==> src/rtl/run_control.sv <==
// run_control: run/halt/single-step gating of the core, instruction breakpoints,
// retired-instruction counter and registered data-memory inspection port.
// Breakpoint channels exist only when RUN_CONTROL_BP_EN is defined.
module run_control #(
    parameter int unsigned IADDR_W = 5,
    parameter int unsigned DADDR_W = 4,
    parameter int unsigned DATA_W  = 8,
    parameter int unsigned NUM_BP  = 2,
    parameter int unsigned CNT_W   = 16,
    localparam int unsigned IDX_W  = (NUM_BP > 1) ? $clog2(NUM_BP) : 1
) (
    input  logic               clk,
    input  logic               reset,
    input  logic               run_req,
    input  logic               step_req,
    input  logic               halt_req,
    input  logic               core_halt,
    input  logic [IADDR_W-1:0] inst_addr,
    input  logic               core_mem_write,
    input  logic               bp_set,
    input  logic [IDX_W-1:0]   bp_idx,
    input  logic [IADDR_W-1:0] bp_addr,
    input  logic               bp_valid,
    output logic               pc_enable,
    output logic               mem_write,
    output logic [1:0]         state,
    output logic               bp_hit,
    output logic [IDX_W-1:0]   bp_hit_idx,
    output logic [CNT_W-1:0]   retired,
    input  logic               insp_next,
    output logic [DADDR_W-1:0] insp_addr,
    input  logic [DATA_W-1:0]  insp_data,
    output logic [DATA_W-1:0]  insp_data_q
);

    typedef enum logic [1:0] {
        ST_HALTED = 2'b00,
        ST_RUN    = 2'b01,
        ST_STEP   = 2'b10
    } state_t;

    state_t state_q;
    state_t state_d;
    logic   skip_q;
    logic   bp_match;
    logic   bp_stop;
    logic   leave_halted;

`ifdef RUN_CONTROL_BP_EN
    logic [IADDR_W-1:0] bp_addr_q [NUM_BP];
    logic [NUM_BP-1:0]  bp_valid_q;
    logic [IDX_W-1:0]   match_idx;

    // Descending scan so the lowest matching channel wins
    always_comb begin
        bp_match  = 1'b0;
        match_idx = '0;
        for (int i = int'(NUM_BP) - 1; i >= 0; i--) begin
            if (bp_valid_q[i] && (bp_addr_q[i] == inst_addr)) begin
                bp_match  = 1'b1;
                match_idx = IDX_W'(i);
            end
        end
    end

    always_ff @(posedge clk) begin
        if (reset) begin
            bp_valid_q <= '0;
            for (int i = 0; i < int'(NUM_BP); i++) begin
                bp_addr_q[i] <= '0;
            end
        end else if (bp_set && (32'(bp_idx) < NUM_BP)) begin
            bp_valid_q[bp_idx] <= bp_valid;
            bp_addr_q[bp_idx]  <= bp_addr;
        end
    end

    // Sticky breakpoint status, cleared when execution resumes
    always_ff @(posedge clk) begin
        if (reset) begin
            bp_hit     <= 1'b0;
            bp_hit_idx <= '0;
        end else if (bp_stop) begin
            bp_hit     <= 1'b1;
            bp_hit_idx <= match_idx;
        end else if (leave_halted) begin
            bp_hit     <= 1'b0;
        end
    end
`else
    logic unused_bp;

    assign unused_bp  = ^{bp_set, bp_idx, bp_addr, bp_valid};
    assign bp_match   = 1'b0;
    assign bp_hit     = 1'b0;
    assign bp_hit_idx = '0;
`endif

    // Skip flag lets a resume execute the instruction sitting on a breakpoint
    assign bp_stop      = (state_q == ST_RUN) && bp_match && !skip_q;
    assign leave_halted = (state_q == ST_HALTED) && (state_d != ST_HALTED);

    // Next state and same-cycle enable gating
    always_comb begin
        state_d   = state_q;
        pc_enable = 1'b0;
        unique case (state_q)
            ST_HALTED: begin
                if (halt_req) begin
                    state_d = ST_HALTED;
                end else if (step_req) begin
                    state_d = ST_STEP;
                end else if (run_req) begin
                    state_d = ST_RUN;
                end
            end
            ST_RUN: begin
                if (halt_req || core_halt || bp_stop) begin
                    state_d = ST_HALTED;
                end else begin
                    pc_enable = 1'b1;
                end
            end
            ST_STEP: begin
                state_d   = ST_HALTED;
                pc_enable = !core_halt;
            end
            default: state_d = ST_HALTED;
        endcase
        if (reset) begin
            pc_enable = 1'b0;
        end
    end

    assign mem_write = core_mem_write & pc_enable;
    assign state     = state_q;

    always_ff @(posedge clk) begin
        if (reset) begin
            state_q     <= ST_HALTED;
            skip_q      <= 1'b0;
            retired     <= '0;
            insp_addr   <= '0;
            insp_data_q <= '0;
        end else begin
            state_q <= state_d;
            if (state_q == ST_HALTED) begin
                if (leave_halted) begin
                    skip_q <= 1'b1;
                end
            end else begin
                skip_q <= 1'b0;
            end
            if (pc_enable && (retired != '1)) begin
                retired <= retired + CNT_W'(1);
            end
            if (insp_next) begin
                insp_addr <= insp_addr + DADDR_W'(1);
            end
            insp_data_q <= insp_data;
        end
    end

endmodule

==> config.mk <==
export PLATFORM = asap7
export DESIGN_NAME = run_control
export DESIGN_NICKNAME = d
export VERILOG_FILES = /design/src/rtl/run_control.sv
export SDC_FILE = /design/constraint.sdc
export NUM_CORES = 1
export LEC_CHECK = 0
export BUFFER_PORTS_ARGS = -buffer_cell BUFx2_ASAP7_75t_R
export CORE_MARGIN = 1
export CORE_UTILIZATION = 55
export CORNER = BC
export CTS_BUF_LIST = BUFx8_ASAP7_75t_R
export CTS_CLUSTER_SIZE = 16
export DETAILED_ROUTE_END_ITERATION = 10
export PLACE_DENSITY = 0.87
export SYNTH_ARGS = -nofsm -noshare
export SYNTH_HDL_FRONTEND = slang
export SYNTH_SLANG_ARGS = --single-unit
==> constraint.sdc <==
# times in ps, capacitances in fF
create_clock -name clk -period 410 [get_ports clk]
set_input_delay 61.5 -clock clk [delete_from_list [all_inputs] [get_ports clk]]
set_output_delay 61.5 -clock clk [all_outputs]
set_load 5 [all_outputs]
==> results of run 1 <==
[power groups by stage]
stage                     sequential [mW]  clock, mW  combinational (mW)
after floorplan                     0.118          0              0.0158
after global placement              0.118          0              0.0226
after detailed placement            0.118          0              0.0227
after CTS                           0.115      0.108              0.0228
after global routing                0.115      0.112              0.0236
final                               0.115      0.107              0.0226
[critical path, cell delays in order, from the launching register on]
cell	delay, ps
DFFHQNx1	51
OR3x1	26
AO21x1	40
INVx1	22
AND2x2	18
BUFx2	19
[routing by layer]
metal / global-route usage [%] / routed length (um) / vias to the layer above
M1: - / - / 688
M2: 14.6 / 153 / 836
M3: 13.3 / 165 / 73
M4: 4.60 / 44 / 23
M5: 3.24 / 18 / 0
M6: 0 / 0 / 0
M7: 0 / 0 / -
[metrics by stage]
stage               hold slack [ps]  instance area, um2  power, mW  utilization (%)  worst slack, ps
floorplan                      46.8                22.2      0.133                -              169
global placement               49.4                26.2      0.140             66.8              149
detailed placement             49.1                26.2      0.141             66.8              149
CTS                            37.1                27.4      0.246             69.8              133
global route                   36.4                27.4      0.250             69.8              126
finish                         37.3                27.4      0.244             69.8              132
[cells in the mapped netlist]
cell / number
AO31x2: 5
AND5x1: 4
AOI211x1: 1
AO21x2: 1
AO32x1: 1
AND3x1: 11
OR4x2: 1
AND4x1: 2
TIELOx1: 1
NAND2x1: 3
XNOR2x2: 2
OA21x2: 7
AO21x1: 8
OR5x1: 3
OR2x2: 5
BUFx2: 5
BUFx3: 2
AND4x2: 2
BUFx6f: 2
AND2x2: 13
INVx1: 39
NOR3x1: 1
NOR2x1: 9
OA211x2: 2
OA31x2: 2
DFFHQNx1: 30
OR3x1: 8
OR3x2: 2
OR4x1: 7
OR2x4: 1
[placed cells by master (no fill, tap or decap), types with 3 or more instances in the layout]
cell	n
AND2x2	13
AND3x1	11
AND5x1	4
AO21x1	8
AO31x2	5
BUFx2	47
BUFx8	6
DFFHQNx1	30
INVx1	40
NAND2x1	3
NOR2x1	9
OA21x2	7
OR2x2	5
OR3x1	8
OR4x1	7
OR5x1	3
[state kept, by name (all words and copies together), names as in the netlist]
register	count
insp_data_q	8
state	2
insp_addr	4
retired	16
[path summary, 6_finish.rpt]
path | start | end | slack (ps)
setup reg to reg | state[0] | retired[7] | 179
hold reg to reg | state[1] | state[0] | 50
setup / recovery | state[0] | mem_write | 132
hold / removal | step_req | state[1] | 37
[area by class of cell]
class,count,area share (%)
Clock buffer,6,3.84
Clock inverter,2,0.373
Inverter,39,6.23
Multi-Input combinational cell,101,39.5
Sequential cell,30,32.0
Tap cell,46,4.90
Tie cell,2,0.320
Timing Repair Buffer,48,12.8
[cells by family after synthesis]
| logic type | count (synthesis) |
|---|---|
| flip-flops | 30 |
| AO/OA/AOI/OAI | 27 |
| AND/OR/NAND/NOR | 72 |
| XOR/XNOR | 2 |
| buffers and inverters | 48 |
| other | 1 |
==> results.cfg, run 1 <==
[power]
p_int_uw = 191
max-vdd-ir-drop_mv = 2.70
power_frac_clock_pct = 43.8
pwr-share-comb_pct = 9.3
power_density_nw_per_um2 = 8930
power_frac_seq_pct = 47.0
switching_share_pct = 22.0
p_switching_uw = 53.7
leakagePower_nw = 17.1

[timing]
finalHoldViolations = 0
max_freq_mhz = 3600
slew_viol_final = 0
worstMarginPinSlew_ps = 123
slew_headroom_pct = 61.4
post-route-period-util_pct = 67.8
setup_viol = 0
clock_skew_ps = 1.30
tns_ps = 0
post-route-min-period_ps = 278
rsz0062_at_grt = false

[yosys]
synth-compound-area-share_pct = 16.5
yosys.cell_types.count = 30
ys_ff_latch = 30
synth_comb_area_leader = simple AND/OR/NAND/NOR gates
yosys_warnings = 1
synth_simple_gate_area_share_pct = 30.9
synth_top_area_cell = DFFHQNx1
syn_area_um2 = 22.1
syn_inst = 180
avgSynthCellArea_um2 = 0.123
synthTopCellsByArea = DFFHQNx1 39%, INVx1 7.7%, AO31x2 5.3%, AND2x2 5.1%, AND3x1 4.3%
synth_xor_area_share_pct = 1.45
synth_fa_ha_area_share_pct = 0
synth-seq-area-share_pct = 39.5
synth_top_area_share_pct = 39.5

[floorplanning]
placementRows = 23
dieArea_um2 = 69.6
num_io_pins = 63
start_util_pct = 56.4
core_um2 = 39.2
die_h_um = 8.35
die_width_um = 8.35

[clock_network]
cts_setup_buffers = 0
clk_latency_ps = 35
htreeDepth = 2
cts.path.max_buffers = 2
cts_root_buffer = BUFx8
cts_made_buffers = 5
cts_hold_buf = 0
cts_tree = done
clkSinkCount = 30
ctsResizeCount = 0
path_clk_slew_ps = 10

[layout]
nNetsFinal = 256
antenna_cells = 0
final_cells = 274
nFillCells = 215
drive_gt1_share_pct = 43.0
multi_input_area_um2 = 10.8
seqCellArea_um2 = 8.75
area_delta_synth_final_pct = 23.6

[placed_design]
io_buffers = 47
dpl.cell_count = 266
hpwl_um = 286
gp_congestion = 0.498

[grt]
grt_pass1_wl_um = 623
grtUsageTotal_pct = 7.22
grt_max_degree = 26
grt-ovfl-total = 0
grt_pass1_vias = 1537

[detailed_routing]
routed_via_density = 5.91
final_antenna_net_count = 0
first_iter_violations = 16
drc = 0
dr.pass1.iters = 2
wire_per_inst_um = 1.39
num_vias = 1620
routed_wl_um = 382

[min_path]
min_path_cells = 2
hold_path.class = in -> reg

[run]
drv_cap = 0

[setup_path]
worstRegToRegCells = 6
crit_arrival_ps = 217
start_kind = flop
crit_fanout = 14
endpoint_kind = primary output
worstPathRequired_ps = 349
worstSetupPathType = reg -> out

[status]
status = completed
Power figures use the tool's default switching activity.
==> run 2: changes to the inputs <==
- CORE_UTILIZATION: 55 -> 52
- PLACE_DENSITY: 0.87 -> 0.83
- clock period: 410 -> 275 ps (I/O delays scaled with it)
==> run 2 against run 1 <==
  * Sequential cell count did not move
  * Count of clock-buffer cells in the layout did not move
  * Via count rose by 2.2%
  * Worst setup slack got worse by 87 ps
  * Clock power rose by 48%
  * Cell area rose by 0.96%
  * Utilization fell by 1.1 points
  * Register-to-register slack got worse by 120 ps
  * Non-clock buffer count rose by 3
  * Global-route usage barely moved
  * Critical path depth did not move
  * Die area rose by 4.4%
  * Critical endpoint unchanged
  * Largest cell class unchanged
==> results.cfg, run 2 (synthesis gave the netlist of run 1 again) <==
[timing]
slew_headroom_pct = 77.6
setup_ws_ps = 44.6
tns_ps = 0
setup_viol = 0
max_freq_mhz = 4340
post-route-period-util_pct = 83.8
timing.hold.ws_ps = 18.0
post-route-min-period_ps = 230
worstMarginPinSlew_ps = 71.7
finalHoldViolations = 0
slew_viol_final = 0
clock_skew_ps = 1.60
rsz0062_at_grt = false

[placed_design]
io_buffers = 47
dpl.cell_count = 269
place_area_um2 = 26.5
hpwl_um = 305
place_worst_setup_slack_ps = 59.9
gp_congestion = 0.496

[power]
max-vdd-ir-drop_mv = 4.02
leakagePower_nw = 17.5
power_density_nw_per_um2 = 13100

[setup_path]
crit_path_top_delay_cell = DFFHQNx1
crit_fanout = 7
critical_path.cell_chain = OR3x1 > AO21x1 > INVx1 > AND2x2 > BUFx2
start_kind = flop
cpPeakStageDelay_ps = 50
crit_arrival_ps = 189
endpoint_kind = primary output
worstPathRequired_ps = 234
worstSetupPathType = reg -> out

[clock_network]
ctsResizeCount = 0
cts.path.max_buffers = 2
cts_root_buffer = BUFx8
htreeDepth = 2
clkSinkCount = 30
cts_made_buffers = 5
cts_tree = done
clk_latency_ps = 35
cts_setup_buffers = 0
cts_hold_buf = 0
path_clk_slew_ps = 10

[status]
status = completed

[detailed_routing]
routed_via_density = 5.97
first_iter_violations = 22
dr.pass1.iters = 2
num_vias = 1655
wire_per_inst_um = 1.42
drc = 0
routed_wl_um = 394
final_antenna_net_count = 0

[layout]
area_delta_synth_final_pct = 24.8
largest_reg_flops = 16
fin_area_um2 = 27.6
drive_gt1_share_pct = 43.7
final_cells = 277
mostFrequentLayoutCells = 47 x BUFx2, 40 x INVx1, 30 x DFFHQNx1, 13 x AND2x2, 11 x AND3x1
antenna_cells = 0
nNetsFinal = 259
largestRegisters = retired: 16 flops, insp_data_q: 8 flops, insp_addr: 4 flops
layout_commonest_cell = BUFx2
top_register = retired

[run]
drv_cap = 0

[floorplanning]
placementRows = 23
die_h_um = 8.53
dieArea_um2 = 72.7
start_util_pct = 55.0
num_io_pins = 63
core_um2 = 40.2
die_width_um = 8.53

[grt]
grt_pass1_wl_um = 651
grt-ovfl-total = 0
grt_pass1_vias = 1593
grt_max_degree = 15
grtUsageTotal_pct = 7.23

[min_path]
hold_path.class = in -> reg
## run 2: final cells by class
class	instances	area [um2]
well taps	46	1.34
repair buffers	51	3.78
multi-input cells	101	10.8
flip-flops and latches	30	8.75
tie cells	2	0.0875
clock inverters	2	0.102
inverters	39	1.71
fillers	222	12.6
clock buffers	6	1.05
## run 2: power breakdown
part	total [mW]	leakage, nW	internal [mW]	switching [mW]
Combinational	0.0344	11.6	0.0154	0.0190
Sequential	0.171	4.90	0.169	0.00219
Clock	0.158	0.962	0.100	0.0577
## run 2: final timing paths
kind | endpoint | cells after the start | startpoint | slack (ps)
max | mem_write | 5 | state[0] | 45
min | insp_data_q[7] | 2 | insp_data[7] | 18
max reg2reg | retired[2] | 5 | retired[9] | 63
min reg2reg | state[1] | 1 | state[0] | 50
## run 2: through the flow
| stage | total power [mW] | util (%) |
|---|---|---|
| floorplan | 0.199 | - |
| global placement | 0.210 | 65.8 |
| detailed placement | 0.210 | 65.8 |
| CTS | 0.366 | 68.7 |
| global route | 0.372 | 68.7 |
| finish | 0.363 | 68.7 |
## run 2: per-layer routing
metal | wire length, um | track usage, %
M2 | 142 | 15.5
M5 | 14 | 2.85
M4 | 60 | 4.08
M6 | 0 | 0
M7 | 0 | 0
M3 | 175 | 13.2
## run 2: critical path, delay by kind of cell (launching register included)
family                 cells  cell delay (ps)
DFF                        1               50
and+or+nand+nor            2               46
buffers and inverters      2               39
AOI/OAI and AO/OA          1               18
==> run 3: changes to the inputs <==
- CORE_UTILIZATION: 52 -> 47
- PLACE_DENSITY: 0.83 -> 0.79
- clock period: 275 -> 210 ps (I/O delays scaled with it)
==> run 3 against run 2 <==
  * Final cell count up 6.1%
  * Sequential share of layout area fell by 1.7 points
  * Clock skew down 0.075 ps
  * Cell area increased by 5.9%
  * Worst hold slack got worse by 10 ps
  * Clock power rose by 32%
  * Worst setup slack lost 42 ps
==> results.cfg, run 3 (synthesis gave the netlist of run 1 again) <==
[setup_path]
endpoint_kind = primary output
start_kind = flop
crit_fanout = 11
path_delay_family = buffers and inverters
crit_arrival_ps = 176
crit_path_top_delay_cell = DFFHQNx1
worstSetupPathType = reg -> out
critPathBufInv = 4
cpPeakStageDelay_ps = 42
worstPathRequired_ps = 179
critical_path.cell_chain = INVx2 > OR3x1 > AO21x1 > INVx1 > BUFx4f > BUFx3

[floorplanning]
die_h_um = 8.86
core_um2 = 45.9
num_io_pins = 63
dieArea_um2 = 78.6
start_util_pct = 48.2
die_width_um = 8.86
placementRows = 25

[clock_network]
cts_made_buffers = 5
htreeDepth = 2
cts_hold_buf = 0
clk_latency_ps = 35
cts.path.max_buffers = 2
cts_root_buffer = BUFx8
clkSinkCount = 30
cts_tree = done
path_clk_slew_ps = 10

[timing]
finalHoldViolations = 0
post-route-period-util_pct = 99.0
timing.hold.ws_ps = 7.99
rsz0062_at_grt = true
worstMarginPinSlew_ps = 65.7
max_freq_mhz = 4810
setup_viol = 0
slew_headroom_pct = 79.5
slew_viol_final = 0
clock_skew_ps = 1.53
post-route-min-period_ps = 208

[detailed_routing]
drc = 0
final_antenna_net_count = 0
wire_per_inst_um = 1.44
num_vias = 1772
first_iter_violations = 25
routed_wl_um = 423
routed_via_density = 6.03
dr.pass1.iters = 3

[layout]
nNetsFinal = 272
antenna_cells = 0
drive_gt1_share_pct = 48.0
area_delta_synth_final_pct = 32.1
final_util_pct = 63.7
top_register = retired
mostFrequentLayoutCells = 45 x BUFx2, 39 x INVx1, 29 x DFFHQNx1, 15 x BUFx3, 12 x AND2x2
largest_reg_flops = 16
layout_commonest_cell = BUFx2
largestRegisters = retired: 16 flops, insp_data_q: 8 flops, insp_addr: 4 flops

[placed_design]
io_buffers = 47
gp_congestion = 0.504
hpwl_um = 324

[power]
total_power_uw = 481
max-vdd-ir-drop_mv = 4.49
power_density_nw_per_um2 = 16400
leakagePower_nw = 19.8

[grt]
grt-ovfl-total = 0
grtUsageTotal_pct = 7.01
grt_max_degree = 18
grt_pass1_wl_um = 705
grt_pass1_vias = 1702

[min_path]
hold_path.class = in -> reg

[run]
drv_cap = 0

[status]
status = completed
[run 3: final cells by class]
class                           instances  area (um2)
Fill cell                             262        16.7
Multi-Input combinational cell        101        10.9
Sequential cell                        30        8.76
Timing Repair Buffer                   64        5.15
Inverter                               39        1.72
Tap cell                               50        1.46
Clock buffer                            6        1.05
Clock inverter                          2       0.102
Tie cell                                2      0.0875
[run 3: per-layer routing]
layer | global-route usage (%) | up-vias | routed length, um
M2 | 13.7 | 931 | 155
M7 | 0 | - | 0
M1 | - | 720 | -
M3 | 13.9 | 95 | 199
M5 | 2.49 | 0 | 19
M4 | 4.18 | 26 | 48
M6 | 0 | 0 | 0
[run 3: final timing paths]
| path | startpoint | to | slack, ps | depth (start not counted) |
|---|---|---|---|---|
| hold reg to reg | state[1] | state[0] | 54 | 2 |
| setup reg to reg | retired[14] | retired[2] | 7 | 5 |
| setup / recovery | state[1] | pc_enable | 2 | 6 |
| hold / removal | insp_data[2] | insp_data_q[2] | 8 | 2 |
[run 3: repair_timing]
| item | in CTS | in global routing |
|---|---|---|
| setup endpoints to repair | 2 | 2 |
| resized for setup | 3 | 5 |
| setup buffers | 1 | 2 |
| pin swaps | 0 | 2 |
[run 3: where the power goes]
group | internal (mW) | total (mW) | switching [mW]
Combinational | 0.0228 | 0.0489 | 0.0261
Clock | 0.131 | 0.208 | 0.0773
Sequential | 0.221 | 0.224 | 0.00248
Total | 0.375 | 0.481 | 0.106
[run 3: through the flow]
step	cell area, um2	instances	TNS [ps]	setup slack, ps
5_1_grt	29.3	294	-4.31	-2.33
3_5_place_dp	27.5	283	0	5.80
3_3_place_gp	27.5	283	0	7.03
2_1_floorplan	22.2	181	-0.287	-0.287
4_1_cts	28.8	292	0	0.0825
6_report	29.3	294	0	2.20
